File: src/rtl/ex_mem_boot_pkg.sv
// Shared definitions for the external-memory boot loader.
//   loader_state_t : sequencer states
//   ADDR_W_DEF / DATA_W_DEF : default ExMem address / word widths
//   PAIR_STRIDE    : address step between consecutive word pairs
package ex_mem_boot_pkg;

  localparam int ADDR_W_DEF  = 9;
  localparam int DATA_W_DEF  = 32;
  localparam int PAIR_STRIDE = 2;

  typedef enum logic [2:0] {
    S_IDLE,
    S_HOLD,
    S_LOAD_INST,
    S_LOAD_DATA,
    S_SETTLE,
    S_RUN
  } loader_state_t;

endpackage

File: src/rtl/ex_mem_pair_packer.sv
// Packs a stream of words into (even, odd) pairs and drives them, together
// with the pair address, onto either the Inst or the Data ExMem outputs.
//   clk, reset   : clock, synchronous active-high reset
//   clear        : zero all outputs, pending word and address counter
//   sel          : 0 steers pairs to inst_*, 1 to data_*
//   wr           : a stream word is accepted this cycle
//   last         : the accepted word is the final word of the current image
//   wdata        : accepted word
//   inst_*/data_*: registered pair outputs (address, even word, odd word)
module ex_mem_pair_packer
  import ex_mem_boot_pkg::*;
#(
  parameter int ADDR_W = ADDR_W_DEF,
  parameter int DATA_W = DATA_W_DEF
) (
  input  logic              clk,
  input  logic              reset,
  input  logic              clear,
  input  logic              sel,
  input  logic              wr,
  input  logic              last,
  input  logic [DATA_W-1:0] wdata,
  output logic [ADDR_W-1:0] inst_addr,
  output logic [DATA_W-1:0] inst_d1,
  output logic [DATA_W-1:0] inst_d2,
  output logic [ADDR_W-1:0] data_addr,
  output logic [DATA_W-1:0] data_d1,
  output logic [DATA_W-1:0] data_d2
);

  logic [DATA_W-1:0] pending;
  logic              odd;       // an even word is parked in pending
  logic [ADDR_W-1:0] addr_cnt;  // address of the pair being built
  logic              flush;
  logic [DATA_W-1:0] pair_d1;
  logic [DATA_W-1:0] pair_d2;

  // A pair is emitted on its odd word, or on an even word that ends the
  // image; the latter gets a zero partner.
  assign flush   = odd || last;
  assign pair_d1 = odd ? pending : wdata;
  assign pair_d2 = odd ? wdata : '0;

  always_ff @(posedge clk) begin
    if (reset || clear) begin
      pending   <= '0;
      odd       <= 1'b0;
      addr_cnt  <= '0;
      inst_addr <= '0;
      inst_d1   <= '0;
      inst_d2   <= '0;
      data_addr <= '0;
      data_d1   <= '0;
      data_d2   <= '0;
    end else if (wr) begin
      if (flush) begin
        odd <= 1'b0;
        // Rewind at the end of an image so the next image starts at 0.
        addr_cnt <= last ? '0 : addr_cnt + ADDR_W'(PAIR_STRIDE);
        if (sel) begin
          data_addr <= addr_cnt;
          data_d1   <= pair_d1;
          data_d2   <= pair_d2;
        end else begin
          inst_addr <= addr_cnt;
          inst_d1   <= pair_d1;
          inst_d2   <= pair_d2;
        end
      end else begin
        pending <= wdata;
        odd     <= 1'b1;
      end
    end
  end

endmodule

File: src/rtl/ex_mem_boot_loader.sv
// Boot sequencer for the core's external-memory load port. Holds the core
// in reset, streams the instruction image then the data image in word
// pairs onto the Inst/Data ExMem ports, then releases the core.
//   clk, reset          : clock, synchronous active-high reset
//   start               : load request (IDLE/RUN only), with inst_count and
//                         data_count word counts (each <= 2^ADDR_W)
//   s_valid/s_data/s_ready : word stream handshake
//   core_reset, enable_load_ex_mem : core reset and external-load enable
//   Inst*/Data*         : pair address, even word, odd word per image
//   busy/done/err       : loading, core running, start rejected (pulse)
module ex_mem_boot_loader
  import ex_mem_boot_pkg::*;
#(
  parameter int ADDR_W     = ADDR_W_DEF,
  parameter int DATA_W     = DATA_W_DEF,
  parameter int CNT_W      = 10,
  parameter int RST_CYCLES = 2
) (
  input  logic              clk,
  input  logic              reset,
  input  logic              start,
  input  logic [CNT_W-1:0]  inst_count,
  input  logic [CNT_W-1:0]  data_count,
  input  logic              s_valid,
  input  logic [DATA_W-1:0] s_data,
  output logic              s_ready,
  output logic              core_reset,
  output logic              enable_load_ex_mem,
  output logic [ADDR_W-1:0] InstExMemAddress,
  output logic [DATA_W-1:0] InstExMemData1,
  output logic [DATA_W-1:0] InstExMemData2,
  output logic [ADDR_W-1:0] DataExMemAddress,
  output logic [DATA_W-1:0] DataExMemData1,
  output logic [DATA_W-1:0] DataExMemData2,
  output logic              busy,
  output logic              done,
  output logic              err
);

  localparam int               HOLD_W    = (RST_CYCLES > 1) ? $clog2(RST_CYCLES) : 1;
  localparam logic [CNT_W-1:0] MAX_WORDS = CNT_W'(1 << ADDR_W);

  loader_state_t     state;
  logic [CNT_W-1:0]  ic_q;
  logic [CNT_W-1:0]  dc_q;
  logic [CNT_W-1:0]  wcnt;
  logic [CNT_W-1:0]  cur_cnt;
  logic [HOLD_W-1:0] hold_cnt;
  logic              drain;     // final word taken, one cycle to present it
  logic              xfer;
  logic              last_word;
  logic              counts_ok;
  logic              start_ok;

  assign xfer      = s_valid && s_ready;
  assign cur_cnt   = (state == S_LOAD_DATA) ? dc_q : ic_q;
  assign last_word = (wcnt == cur_cnt - CNT_W'(1));
  assign counts_ok = (inst_count <= MAX_WORDS) && (data_count <= MAX_WORDS);
  assign start_ok  = start && counts_ok && (state == S_IDLE || state == S_RUN);

  ex_mem_pair_packer #(
    .ADDR_W (ADDR_W),
    .DATA_W (DATA_W)
  ) u_packer (
    .clk       (clk),
    .reset     (reset),
    .clear     (start_ok),
    .sel       (state == S_LOAD_DATA),
    .wr        (xfer),
    .last      (last_word),
    .wdata     (s_data),
    .inst_addr (InstExMemAddress),
    .inst_d1   (InstExMemData1),
    .inst_d2   (InstExMemData2),
    .data_addr (DataExMemAddress),
    .data_d1   (DataExMemData1),
    .data_d2   (DataExMemData2)
  );

  always_ff @(posedge clk) begin
    if (reset) begin
      state              <= S_IDLE;
      core_reset         <= 1'b1;
      enable_load_ex_mem <= 1'b0;
      s_ready            <= 1'b0;
      busy               <= 1'b0;
      done               <= 1'b0;
      err                <= 1'b0;
      ic_q               <= '0;
      dc_q               <= '0;
      wcnt               <= '0;
      hold_cnt           <= '0;
      drain              <= 1'b0;
    end else begin
      err <= 1'b0;
      case (state)
        S_IDLE, S_RUN: begin
          if (start) begin
            if (counts_ok) begin
              state              <= S_HOLD;
              ic_q               <= inst_count;
              dc_q               <= data_count;
              wcnt               <= '0;
              hold_cnt           <= '0;
              drain              <= 1'b0;
              core_reset         <= 1'b1;
              enable_load_ex_mem <= 1'b1;
              busy               <= 1'b1;
              done               <= 1'b0;
            end else begin
              err <= 1'b1;
            end
          end
        end

        S_HOLD: begin
          if (hold_cnt == HOLD_W'(RST_CYCLES - 1)) begin
            if (ic_q != '0) begin
              state   <= S_LOAD_INST;
              s_ready <= 1'b1;
            end else if (dc_q != '0) begin
              state   <= S_LOAD_DATA;
              s_ready <= 1'b1;
            end else begin
              state              <= S_SETTLE;
              enable_load_ex_mem <= 1'b0;
            end
          end else begin
            hold_cnt <= hold_cnt + HOLD_W'(1);
          end
        end

        // The final pair lands on the edge that accepts the last word; the
        // drain cycle keeps enable high so the core samples that pair
        // before SETTLE drops enable. This gives the 2-cycle release.
        S_LOAD_INST, S_LOAD_DATA: begin
          if (drain) begin
            state              <= S_SETTLE;
            enable_load_ex_mem <= 1'b0;
            drain              <= 1'b0;
          end else if (xfer) begin
            if (last_word) begin
              wcnt <= '0;
              if (state == S_LOAD_INST && dc_q != '0) begin
                state <= S_LOAD_DATA;
              end else begin
                drain   <= 1'b1;
                s_ready <= 1'b0;
              end
            end else begin
              wcnt <= wcnt + CNT_W'(1);
            end
          end
        end

        S_SETTLE: begin
          state      <= S_RUN;
          core_reset <= 1'b0;
          busy       <= 1'b0;
          done       <= 1'b1;
        end

        default: state <= S_IDLE;
      endcase
    end
  end

endmodule

File: config.mk
export PLATFORM = ihp-sg13g2
export DESIGN_NAME = ex_mem_boot_loader
export DESIGN_NICKNAME = d
export VERILOG_FILES = /design/src/rtl/ex_mem_boot_pkg.sv /design/src/rtl/ex_mem_pair_packer.sv /design/src/rtl/ex_mem_boot_loader.sv
export SDC_FILE = /design/constraint.sdc
export NUM_CORES = 1
export LEC_CHECK = 0
export BUFFER_PORTS_ARGS = -buffer_cell sg13g2_buf_2
export CORE_UTILIZATION = 57
export CTS_CLUSTER_DIAMETER = 50
export DETAILED_ROUTE_END_ITERATION = 7
export PLACE_DENSITY = 0.82
export SLEW_MARGIN = 5
export SYNTH_ARGS = -nofsm -noshare
export SYNTH_HDL_FRONTEND = slang
export SYNTH_SLANG_ARGS = --single-unit
export TNS_END_PERCENT = 100
File: constraint.sdc
create_clock -name clk -period 2.3 [get_ports clk]
set_input_delay 0.115 -clock clk [delete_from_list [all_inputs] [get_ports clk]]
set_output_delay 0.115 -clock clk [all_outputs]
set_load 0.01 [all_outputs]
# Yosys cells after proc, flatten, opt, wreduce, memory -nomap -nowiden
# Index checks and enable logic that the tools add are counted.
[op_classes] bitwise_logic=4 n_lt_le_gt_ge=2 muxes=48 reduce_logical=31 eq_ne=20 n_addsub=4
[ops] op="$mux W32" count=2
[ops] op="$mux W10" count=6
[ops] op="$mux W3" count=9
[ops] op="$mux W1" count=22
[ops] op="$le A10 B10 Y1 const B" count=2
[ops] op="$pmux W10 S2" count=1
[ops] op="$reduce_bool A10 Y1" count=2
[ops] op="$reduce_and A3 Y1" count=6
[ops] op="$ne A2 B2 Y1 const B" count=8
[ops] op="$reduce_and A7 Y1" count=2
[ops] op="$pmux W3 S4" count=1
[ops] op="$add A10 B1 Y10 const B" count=1
[ops] op="$eq A10 B10 Y1" count=1
[ops] op="$pmux W1 S2" count=5
[ops] op="$sub A10 B1 Y10 const B" count=1
[ops] op="$add A9 B2 Y9 const B" count=1
[ops] op="$mux W9" count=1
[ops] op="$reduce_bool A2 Y1" count=4
[ops] op="$eq A3 B2 Y1 const B" count=2
[ops] op="$eq A3 B3 Y1 const B" count=2
[ops] op="$ne A3 B2 Y1 const B" count=2
[ops] op="$ne A3 B3 Y1 const B" count=2
[ops] op="$reduce_and A6 Y1" count=1
[ops] op="$logic_and A1 B1 Y1" count=5
[ops] op="other kinds (12)" count=20
[totals] inputBits=56 wordCells=130 register_bits=229

# Depth between registers and ports, before layout
# Gate-level depths: netlist of run 1.
[logic_depth] word_depth=8 mapped_depth=13 depth_no_buf=7

# By module
# Synthesis of run 1 repeated with hierarchy kept, for this count alone.
[hier_totals] cells_unflattened=1225 area_unflattened_um2=21044.8
[by_module_without_submodules] module="ex_mem_pair_packer" cells_each=867 seq_area_each_um2=9062.9 instances=1 area_each_um2=15926.8
[by_module_without_submodules] module="ex_mem_boot_loader" cells_each=358 seq_area_each_um2=2008.5 instances=1 area_each_um2=5118.0

# Worst setup path after synthesis of run 1
# No wires, ideal clock.
[synth_timing] path_type="flip-flop to flip-flop" startpoint="reg dc_q[1]" endpoint="reg u_packer.pending[10]" path_stages_with_launch=12 arrival_ns=1.606 n_path_buf=4 slack_ns=0.576 setup_ns=0.118 cell_sequence="dfrbpq_1 > buf_8 > or4_1 > buf_4 > or4_1 > and4_1 > a221oi_1 > and3_1 > buf_8 > a21oi_2 > buf_8 > mux2_1"
[synth_via] elab_chain_cells=6
[synth_rtl] element="start, declared" line_no="ex_mem_boot_loader.sv:45" text="logic [CNT_W-1:0] dc_q;"
[synth_rtl] element="start signal, assigned" line_no="ex_mem_boot_loader.sv:102" text="dc_q <= data_count;"
[synth_rtl] element="$mux W10" line_no="ex_mem_boot_loader.sv:56" text="assign cur_cnt = (state == S_LOAD_DATA) ? dc_q : ic_q;"
[synth_rtl] element="$sub A10 B1 Y10" line_no="ex_mem_boot_loader.sv:57" text="assign last_word = (wcnt == cur_cnt - CNT_W'(1));"
[synth_rtl] element="$eq A10 B10 Y1" line_no="ex_mem_boot_loader.sv:57"
[synth_rtl] element="$logic_or A1 B1 Y1" line_no="ex_mem_pair_packer.sv:40" text="assign flush = odd || last;"
[synth_rtl] element="$not A1 Y1 (no line)"
[synth_rtl] element="$reduce_and A2 Y1 (no line)"
[synth_rtl] element="end signal, assigned" line_no="ex_mem_pair_packer.sv:70" text="pending <= wdata;"
[synth_rtl] element="end, declared" line_no="ex_mem_pair_packer.sv:31" text="logic [DATA_W-1:0] pending;"
# No other way between the ends.
# A chain may end at the register's enable or synchronous reset.

# Final worst setup path of run 1
[layout_timing] startpoint="reg state[1]" endpoint="reg u_packer.data_d2[25]"
[layout_via] elab_chain_cells=6
[layout_rtl] element="start, declared" line_no="ex_mem_boot_loader.sv:43" text="loader_state_t state;"
[layout_rtl] element="start signal, assigned" line_no="ex_mem_boot_loader.sv:82" text="state <= S_IDLE;"
[layout_rtl] element="start signal, assigned" line_no="ex_mem_boot_loader.sv:100" text="state <= S_HOLD;"
[layout_rtl] element="start signal, assigned" line_no="ex_mem_boot_loader.sv:119" text="state <= S_LOAD_INST;"
[layout_rtl] element="$eq A3 B2 Y1" line_no="ex_mem_boot_loader.sv:56, ex_mem_boot_loader.sv:68"
[layout_rtl] element="$mux W10" line_no="ex_mem_boot_loader.sv:56"
[layout_rtl] element="$sub A10 B1 Y10" line_no="ex_mem_boot_loader.sv:57"
[layout_rtl] element="$eq A10 B10 Y1" line_no="ex_mem_boot_loader.sv:57"
[layout_rtl] element="$logic_or A1 B1 Y1" line_no="ex_mem_pair_packer.sv:40"
[layout_rtl] element="$reduce_and A3 Y1 (no line)"
[layout_rtl] element="end signal, assigned" line_no="ex_mem_pair_packer.sv:63" text="data_d2 <= pair_d2;"
[layout_rtl] element="end, declared" line_no="ex_mem_pair_packer.sv:28" text="output logic [DATA_W-1:0] data_d2"
# Several ways; a longest one is shown, not always the timed one.

==> summary.md, run 1 <==
| Metric | Value |
|---|---|
| Status | finished, final reports clean |
| Clock Latency Late Sink | 0.31 ns |
| Gp weighted congestion | 0.545 |
| Hold path cells | 3 |
| Nets@finish | 1787 |
| DRT Pass-1 Iters | 4 |
| Cts bufs inserted | 43 |
| Tmin final | 2.16 ns |
| Seq pwr share | 0.526 |
| Worst EP required | 2.48 ns |
| # H-tree levels | 3 |
| Worst-path clk slew | 0.03 ns |
| Hold Crit Endpoint | ic_q[8]$_SDFFE_PP0P_ |
| Combinational share of power | 0.041 |
| Max_cap viols | 0 |
| Crit end category | register |
| Antenna Nets Post-Route | 0 |
| Core area | 37800 um2 |
| CTS Root Cell | buf_8 |
| Share of post-route cells with drive strength above 1 | 0.173 |
| Register area share after synthesis | 0.502 |
| Cells after Synth | 1197 |
| Clock skew | 0.0110 ns |
| Die span in x | 232 um |
| Global-route wire length before repair | 70400 um |
| Place WS | 0.0892 ns |
| N_diodes | 0 |
| Post-Layout Cell Count | 1753 |
| Final worst setup slack | 0.138 ns |
| Relative slew slack | 0.841 |
| Hold Startpoint | inst_count[8] |
| Count of cell types in the netlist | 34 |
| FF+latch count, synth | 226 |
| I/O pins | 208 |
| Reg2Reg Depth | 14 |
| Dominant synthesized flop cell | dfrbpq_1 |
| Capturing point of the worst reg2reg path | u_packer.data_d2[25]$_SDFFE_PP0P_ |
| Worst r2r src | state[1]$_SDFFE_PP0P_ |
| Internal power | 0.00859 W |
| Count of final hold-check violations | 0 |
| Final max-slew violation count | 0 |
| Die area | 53700 um2 |
| Area Overhead vs Synth | 27.3% |
| Netlist Area Pre-Place | 22100 um2 |
| Class of the worst hold path | in -> reg |
| Period utilisation layout | 0.940 |
| Vert. Die Dim | 232 um |
| Final Hold Slack | 0.0240 ns |
| Fmax | 462 MHz |
| Pin slew with the least headroom to its limit | 0.398 ns |
| P_sw | 0.00162 W |
| Largest net degree at the start of global routing | 9 |
| Final setup violation count | 0 |
| Largest buffer count on any clock path | 3 |
| Final WL | 45700 um |
| DR vias | 9669 |
| Routed vias/inst | 5.52 |
| Dpl hpwl | 36000 um |
| Vias in the first global route | 9878 |
| VDD IR max | 0.00736 V |
| Clock sinks | 226 |
| Initial antenna violation count | 0 |
| Flop-to-flop setup slack | 0.14 ns |
| CP arrival | 2.34 ns |
| GRT Total Usage | 0.111 |
| Port bufs | 205 |
| WS Path Type | reg -> reg |
| Crit path launch | state[1]$_SDFFE_PP0P_ |
| CTS tree | built |
| Placed Cells incl. Taps | 1660 |
| Setup TNS | 0 ns |
| Ys Warns | 1 |
| Sw Share | 0.159 |
| Post-route DRC | 0 |
| Static Leak | 816 nW |
| CP Max Fanout | 8 |
| Total power draw | 0.0102 W |
| Iter 0 DRT Violations | 579 |
| Clock share of power | 0.433 |
| Starting density of the core | 0.583 |
| Max-fanout violation count | 0 |
| Syn Area/Cell | 18.4 um2 |
| Total grt overflow | 0 |
| # rows | 51 |
| Power Dens Cells | 363 nW/um2 |
| CP Launch Type | register |
| Tap Count | 0 |
| WL per Instance | 26.0 um |
## how the worst max path moves through the flow
stage	slack, ns	to	depth (start not counted)
detailed placement	0.09	u_packer.data_d1[25]$_SDFFE_PP0P_	12
global placement	0.17	u_packer.inst_d2[6]$_SDFFE_PP0P_	12
floorplan	0.58	u_packer.pending[10]$_SDFFE_PP0P_	11
global route	-0.02	u_packer.inst_d2[3]$_SDFFE_PP0P_	14
finish	0.14	u_packer.data_d2[25]$_SDFFE_PP0P_	14
CTS	0.06	u_packer.data_d1[25]$_SDFFE_PP0P_	12
## metal layers
| metal | part of all wire | track usage | routed length (um) |
|---|---|---|---|
| Metal5 | 0 | 0 | 0 |
| Metal2 | 0.57 | 0.307 | 26100 |
| Metal4 | 0.037 | 0.00122 | 1670 |
| Metal3 | 0.39 | 0.153 | 17900 |
## through the flow
step | utilization | area, um2
5_1_grt | 0.742 | 28100
2_1_floorplan | - | 23700
6_report | 0.742 | 28100
3_3_place_gp | 0.672 | 25400
4_1_cts | 0.740 | 28000
3_5_place_dp | 0.672 | 25400
## Yosys cell counts (2+ instances only)
master      n  area [um2]
a21o_1      5        63.5
a21oi_1    65         590
a21oi_2     3        43.5
a221oi_1   13         189
a22oi_1    12         130
and2_1    219        1990
and3_1     41         521
and4_1      5        72.6
buf_1      64         464
buf_2      12         109
buf_4       4        58.1
buf_8      25         590
dfrbpq_1  226       11100
inv_1      19         103
mux2_1    183        3320
nand2_1    56         406
nand2b_1   22         200
nand3_1    29         263
nand3b_1    3        38.1
nand4_1     8        87.1
nor2_1     57         414
nor2b_1    45         408
nor3_1     21         191
nor4_1      8        87.1
nor4_2      3        65.3
o21ai_1    10        90.7
or2_1       7        63.5
or3_1       2        25.4
or4_1      12         174
xnor2_1    14         203
## sequential cells by signal (all words and copies together) (netlist names)
signal / flops
u_packer.data_d1: 32
u_packer.data_d2: 32
u_packer.inst_d1: 32
u_packer.inst_d2: 32
u_packer.pending: 32
dc_q: 10
ic_q: 10
wcnt: 10
u_packer.addr_cnt: 8
u_packer.data_addr: 8
u_packer.inst_addr: 8
state: 3
busy: 1
core_reset: 1
done: 1
drain: 1
enable_load_ex_mem: 1
err: 1
hold_cnt: 1
s_ready: 1
u_packer.odd: 1
## kinds of logic after synthesis
| logic type | synth area share |
|---|---|
| flip-flops | 0.502 |
| multiplexers | 0.150 |
| buffers and inverters | 0.0600 |
| AO/OA/AOI/OAI | 0.0501 |
| other | 0.000658 |
| AND/OR/NAND/NOR | 0.227 |
| XOR/XNOR | 0.00986 |
## timing repair
| item | in CTS | in global routing |
|---|---|---|
| setup endpoints to repair | 0 | 146 |
| endpoints found under the hold margin | 19 | 0 |
| gates resized for setup | 0 | 3 |
| hold buffers | 18 | 0 |
| setup buffers | 0 | 8 |
## cells in the final DEF (no fill, tap or decap), types with 21 or more instances in the layout
| cell type | n |
|---|---|
| dfrbpq_1 | 226 |
| tiehi | 226 |
| buf_2 | 226 |
| and2_1 | 219 |
| mux2_1 | 183 |
| buf_1 | 116 |
| a21oi_1 | 65 |
| nor2_1 | 57 |
| nand2_1 | 56 |
| nor2b_1 | 45 |
| and3_1 | 41 |
| buf_16 | 41 |
| nand3_1 | 29 |
| inv_1 | 24 |
| nand2b_1 | 22 |
| nor3_1 | 21 |
## worst max-delay path, cell delays in order, from the launching register on
cell and delay, ns:
dfrbpq_1 0.25, nand3b_1 0.16, buf_1 0.16, buf_1 0.15, buf_1 0.12, nand2_1 0.05, nand4_1 0.13, mux2_1 0.15
a22oi_1 0.14, buf_1 0.15, a21oi_2 0.09, buf_4 0.11, buf_4 0.10, buf_1 0.13, mux2_1 0.16
## power groups by stage
stage / clock [W] / combinational, W / sequential, W
after floorplan: 0 / 0.000262 / 0.00541
after global placement: 0 / 0.000380 / 0.00542
after detailed placement: 0 / 0.000389 / 0.00542
after CTS: 0.00445 / 0.000409 / 0.00537
after global routing: 0.00461 / 0.000468 / 0.00537
final: 0.00442 / 0.000421 / 0.00537
## area by class of cell
| cell class | instances | area (um2) |
|---|---|---|
| repair buffers | 368 | 3310 |
| clock inverters | 11 | 81.6 |
| flip-flops and latches | 226 | 11100 |
| tie cells | 228 | 1650 |
| multi-input cells | 845 | 9660 |
| inverters | 19 | 103 |
| fillers | 1609 | 9750 |
| clock buffers | 56 | 2210 |
(Power assumes the default switching activity.)
==> inputs of run 2 (changes only) <==
Settings changed: PLACE_DENSITY 0.82 to 0.93.
==> summary.md, run 2 (synthesis results as in run 1) <==
| Metric | Value |
|---|---|
| Status | finished, final reports clean |
| Final worst setup slack | 0.104 ns (-0.0337 ns) |
| Count of final hold-check violations | 0 (unchanged) |
| Finished Core Util | 0.741 (-0.00158) |
| VDD IR max | 0.00694 V (-5.7%) |
| CTS Root Cell | buf_8 |
| Share of post-route cells with drive strength above 1 | 0.165 (-0.00761) |
| Post-route DRC | 0 (unchanged) |
| CP Max Fanout | 8 (unchanged) |
| Worst-path clk slew | 0.02 ns (about the same) |
| DRT Pass-1 Iters | 5 (+1) |
| Power Dens Cells | 366 nW/um2 (+0.60%) |
| Area occupied by multi-input gates | 9670 um2 (about the same) |
| Core area | 37800 um2 (unchanged) |
| Initial antenna violation count | 0 (unchanged) |
| I/O pins | 208 (unchanged) |
| Antenna Nets Post-Route | 0 (unchanged) |
| N_diodes | 0 (unchanged) |
| Number of filler cells placed in the layout | 1493 (-7.2%) |
| WL per Instance | 28.8 um (+10%) |
| Max-fanout violation count | 0 (unchanged) |
| Die area | 53700 um2 (unchanged) |
| Largest buffer count on any clock path | 3 (unchanged) |
| Worst r2r src | state[0]$_SDFFE_PP0P_ |
| Global-route wire length before repair | 76200 um (+8.3%) |
| Nets@finish | 1784 (-0.17%) |
| Fmax | 455 MHz (-1.5%) |
| Final WL | 50300 um (+10%) |
| Largest net degree at the start of global routing | 9 (unchanged) |
| Place WS | 0.0456 ns (-0.0436 ns) |
| Crit end category | register |
| CP Launch Type | register |
| Static Leak | 844 nW (+3.4%) |
| WS Path Type | reg -> reg |
| Vert. Die Dim | 232 um (unchanged) |
| Class of the worst hold path | in -> reg |
| Port bufs | 205 (unchanged) |
| Vias in the first global route | 10.3k (+4.5%) |
| Crit path launch | state[0]$_SDFFE_PP0P_ |
| Dpl hpwl | 37100 um (+3.0%) |
| Period utilisation layout | 0.955 (+0.0147) |
| CTS tree | built |
| Cts bufs inserted | 43 (unchanged) |
| Starting density of the core | 0.583 (unchanged) |
| Max_cap viols | 0 (unchanged) |
| Tap Count | 0 (unchanged) |
| Tmin final | 2.20 ns (+0.0337 ns) |
| Worst EP required | 2.48 ns (about the same) |
| Routed vias/inst | 5.86 (+6.3%) |
| Area Overhead vs Synth | 27.0% |
| Sequential cell area | 11100 um2 (unchanged) |
| Pin slew with the least headroom to its limit | 0.370 ns (-0.0282 ns) |
| Iter 0 DRT Violations | 639 (+10%) |
| Most frequent cells in the layout | 226 x dfrbpq_1, 226 x tiehi, 219 x and2_1, 214 x buf_2, 183 x mux2_1 |
| Hold Startpoint | start |
| GRT Total Usage | 0.121 (+0.0104) |
| DR vias | 10.3k (+6.1%) |
| Clock skew | 0.0113 ns (+0.000229 ns) |
| Final setup violation count | 0 (unchanged) |
| Clock sinks | 226 (unchanged) |
| Final max-slew violation count | 0 (unchanged) |
| CP arrival | 2.38 ns (+0.04 ns) |
| Clock Latency Late Sink | 0.31 ns (about the same) |
| Gp weighted congestion | 0.579 (+6.1%) |
| Total grt overflow | 0 (unchanged) |
| Die span in x | 232 um (unchanged) |
| # H-tree levels | 3 (unchanged) |
| Relative slew slack | 0.852 (+0.0112) |
| # rows | 51 (unchanged) |
## run 2: cell types whose count changed in the layout (fill, tap and decap cells not counted)
cell / change
dlygate4sd3_1: +2
buf_1: +9
nor2b_1: -1
inv_2: +1
buf_8: -1
buf_2: -12
inv_4: -2
buf_4: -1
nor2b_2: +1
## run 2: worst paths after layout
path                                        to  slack, ns  cells past startpoint
max          u_packer.inst_d2[15]$_SDFFE_PP0P_       0.10                     13
max reg2reg  u_packer.inst_d2[15]$_SDFFE_PP0P_       0.10                     13
min                             err$_SDFF_PP0_       0.04                      3
min reg2reg                  done$_SDFFE_PP0P_       0.30                      2
## run 2: area by class of cell
type                       instances  share of cell area
tie                              228              0.0590
inverter                          19             0.00369
multi-input combinational        845               0.345
timing repair buffer             365               0.116
sequential                       226               0.395
clock buffer                      56              0.0789
clock inverter                    10             0.00239
## run 2: critical path, cell delays in order, from the launching register on
cell,delay (ns)
dfrbpq_1,0.19
buf_1,0.18
buf_1,0.20
nand2b_1,0.12
nand4_1,0.19
a221oi_1,0.15
buf_2,0.13
nor2_1,0.07
buf_4,0.12
buf_1,0.13
buf_1,0.16
buf_1,0.17
and2_1,0.13
mux2_1,0.13
## run 2: layer usage
layer   vias to the layer above  wire (um)  global-route usage
Metal5                        -          0                   0
Metal4                        0       3210              0.0108
Metal3                      456      20200               0.171
Metal2                     4717      26800               0.321
Metal1                     5084          -                   -
## run 2: repair_timing
action	4_1_cts	5_1_grt
gates resized for setup	0	2
setup buffers	0	4
setup endpoints to repair	0	177
hold buffers	20	0
endpoints found under the hold margin	20	0
## run 2: report_power, final
group,internal (W),total (W),switching (W)
sequential,0.00536,0.00537,0.0000171
combinational,0.000155,0.000437,0.000282
clock,0.00307,0.00444,0.00137
## run 2: metrics by stage
| step | cells | total power (W) | instance area [um2] | hold WS [ns] | TNS, ns |
|---|---|---|---|---|---|
| 2_1_floorplan | 1423 | 0.00567 | 23700 | 0.221 | 0 |
| 3_3_place_gp | 1659 | 0.00579 | 25400 | 0.291 | 0 |
| 3_5_place_dp | 1659 | 0.00580 | 25400 | 0.298 | 0 |
| 4_1_cts | 1745 | 0.0102 | 28000 | 0.0109 | 0 |
| 5_1_grt | 1749 | 0.0105 | 28000 | 0.0163 | -0.724 |
| 6_report | 1749 | 0.0103 | 28000 | 0.0406 | 0 |
==> inputs of run 3 (changes only) <==
Settings changed: SYNTH_HIERARCHICAL set to 1.
==> summary.md, run 3 <==
| Metric | Value |
|---|---|
| Status | finished, final reports clean |
| Relative slew slack | 0.855 (+0.00249) |
| Starting density of the core | 0.581 (-0.00185) |
| Iter 0 DRT Violations | 997 (+56%) |
| Vias in the first global route | 10.7k (+3.9%) |
| Clock share of power | 0.383 (-0.050) |
| Combinational share of power | 0.122 (+0.079) |
| Gp weighted congestion | 0.543 (-6.2%) |
| Antenna Nets Post-Route | 0 (unchanged) |
| Vert. Die Dim | 227 um (-2.0%) |
| Tmin final | 2.24 ns (+0.0471 ns) |
| DR vias | 11.2k (+9.5%) |
| Worst EP required | 2.47 ns (about the same) |
| Syn Area/Cell | 17.2 um2 (-6.8%) |
| Fmax | 446 MHz (-2.1%) |
| Sw Share | 0.202 (+0.0397) |
| Cts bufs inserted | 43 (unchanged) |
| Finished Core Util | 0.766 (+0.0254) |
| WS Path Type | reg -> reg |
| GRT Total Usage | 0.130 (+0.00869) |
| CP arrival | 2.42 ns (+0.04 ns) |
| Final worst setup slack | 0.0568 ns (-0.0471 ns) |
| Port bufs | 205 (unchanged) |
| VDD IR max | 0.00821 V (+18%) |
| Final Hold Slack | 0.0223 ns (-0.0183 ns) |
| CP Max Fanout | 8 (unchanged) |
| Max-fanout violation count | 0 (unchanged) |
| Non-Filler Cell Area, Final | 27700 um2 (-1.1%) |
| Max_cap viols | 0 (unchanged) |
| Dpl hpwl | 36700 um (-0.87%) |
| Place WS | -0.0570 ns (-0.103 ns) |
| Tap Count | 0 (unchanged) |
| Final setup violation count | 0 (unchanged) |
| I/O pins | 208 (unchanged) |
| Clock skew | 0.0118 ns (+0.000529 ns) |
| Post-route DRC | 0 (unchanged) |
| Cells after Synth | 1225 (+2.3%) |
| Register area share after synthesis | 0.526 (+0.0245) |
| Synth top area share | 0.526 (+0.0245) |
| Dominant synthesized flop cell | dfrbpq_1 |
| Clock sinks | 226 (unchanged) |
| Class of the worst hold path | in -> reg |
| Total grt overflow | 0 (unchanged) |
| P_sw | 0.00231 W (+38%) |
| Seq pwr share | 0.495 (-0.029) |
| Count of cell types in the netlist | 38 (+12%) |
| Post-synth top cells | 226 x dfrbpq_1, 179 x nand2_1, 156 x nor2_1 |
| Worst-path clk slew | 0.03 ns (about the same) |
| FF+latch count, synth | 226 (unchanged) |
| # rows | 50 (-2.0%) |
| Power Dens Cells | 411 nW/um2 (+12%) |
| CTS tree | built |
| Area Overhead vs Synth | 31.8% |
| Leading cell type in the layout, fill and taps excluded | buf_2 |
| Initial antenna violation count | 0 (unchanged) |
| Synth area leader | dfrbpq_1 |
| Internal power | 0.00910 W (+6.0%) |
| Top cells by area, synth | dfrbpq_1 53%, nand2_1 6.2%, nor2_1 5.4% |
| WL per Instance | 28.8 um (+0.19%) |
| Global-route wire length before repair | 78200 um (+2.6%) |
| Final WL | 52900 um (+5.2%) |
| Largest net degree at the start of global routing | 9 (unchanged) |
| Most frequent cells in the layout | 237 x buf_2, 226 x tiehi, 225 x dfrbpq_1, 178 x nand2_1, 154 x nor2_1 |
| Hold path cells | 3 (unchanged) |
| Pin slew with the least headroom to its limit | 0.364 ns (-0.00624 ns) |
| Die area | 51600 um2 (-4.0%) |
| Final max-slew violation count | 0 (unchanged) |
| Nets@finish | 1873 (+5.0%) |
| CP Launch Type | register |
| Core area | 36200 um2 (-4.4%) |
| Placed Area | 24600 um2 (-3.0%) |
| Clock Latency Late Sink | 0.31 ns (about the same) |
| Most common cell in the netlist | dfrbpq_1 |
| Share of post-route cells with drive strength above 1 | 0.242 (+0.0765) |
| Ys Warns | 4 (+3) |
| Count of final hold-check violations | 0 (unchanged) |
| Crit end category | register |
| # H-tree levels | 3 (unchanged) |
| Die span in x | 227 um (-2.0%) |
| Reg2Reg Depth | 15 (+2) |
| Static Leak | 753 nW (-11%) |
| Largest buffer count on any clock path | 3 (unchanged) |
| Routed vias/inst | 6.11 (+4.2%) |
| DRT Pass-1 Iters | 5 (unchanged) |
| Netlist Area Pre-Place | 21000 um2 (-4.7%) |
| Period utilisation layout | 0.975 (+0.0205) |
| CTS Root Cell | buf_8 |
| N_diodes | 0 (unchanged) |
-- run 3: cell type report --
class                           instances  area (um2)
Sequential cell                       226       11100
Clock buffer                           54        2170
Fill cell                            1353        8460
Multi-Input combinational cell        874        8640
Inverter                               27         149
Tie cell                              228        1650
Clock inverter                         11        78.0
Timing Repair Buffer                  417        3980
-- run 3: logic make-up after synthesis --
group / count (synthesis) / share of synthesized area
compound gates: 206 / 0.106
xor+xnor: 15 / 0.0103
buf+inv: 122 / 0.0647
flops: 226 / 0.526
mux: 38 / 0.0328
other cells: 3 / 0.00103
simple gates: 615 / 0.259
-- run 3: metrics by stage --
| stage | std cells | TNS, ns | total power (W) |
|---|---|---|---|
| floorplan | 1450 | 0 | 0.00655 |
| global placement | 1714 | 0 | 0.00684 |
| detailed placement | 1714 | -0.199 | 0.00688 |
| CTS | 1813 | -0.0520 | 0.0113 |
| global route | 1837 | -6.82 | 0.0117 |
| finish | 1837 | 0 | 0.0114 |
-- run 3: final timing paths --
| check | start | slack, ns | to |
|---|---|---|---|
| min | s_data[1] | 0.02 | u_packer/pending[1]$_SDFFE_PP0P_ |
| max reg2reg | state[2]$_SDFFE_PP0P_ | 0.06 | u_packer/data_d2[22]$_SDFFE_PP0P_ |
| max | state[2]$_SDFFE_PP0P_ | 0.06 | u_packer/data_d2[22]$_SDFFE_PP0P_ |
| min reg2reg | u_packer/inst_d2[7]$_SDFFE_PP0P_ | 0.30 | u_packer/inst_d2[7]$_SDFFE_PP0P_ |
-- run 3: what timing repair did --
action,in CTS,in global routing
setup buffers,2,18
endpoints found under the setup margin,43,174
pin swaps,1,11
resized for setup,3,23
endpoints found under the hold margin,30,7
hold buffers,32,6
-- run 3: power groups by stage --
stage                     sequential (W)  combinational (W)  clock, W
final                            0.00565            0.00139   0.00437
after global routing             0.00566            0.00150   0.00452
after CTS                        0.00564            0.00127   0.00437
after detailed placement         0.00569            0.00120         0
after global placement           0.00568            0.00116         0
after floorplan                  0.00567           0.000876         0
-- run 3: worst max-delay path, cell delays in order (launching register included) --
cell	delay [ns]
dfrbpq_1	0.17
buf_1	0.10
nor2b_2	0.10
buf_1	0.15
a22oi_1	0.10
nor3_1	0.12
a221oi_1	0.14
nor4_2	0.20
and3_1	0.18
o21ai_1	0.10
buf_1	0.12
or2_1	0.17
buf_8	0.12
buf_1	0.15
nand2_1	0.09
a21oi_1	0.09
-- run 3: metal layers --
| metal | wire length, um | vias to the layer above | share of wire | global-route usage |
|---|---|---|---|---|
| Metal5 | 70 | - | 0.0013 | 0 |
| Metal4 | 4820 | 10 | 0.091 | 0.0108 |
| Metal3 | 20400 | 682 | 0.38 | 0.178 |
| Metal2 | 27700 | 5222 | 0.52 | 0.351 |
| Metal1 | - | 5315 | - | - |
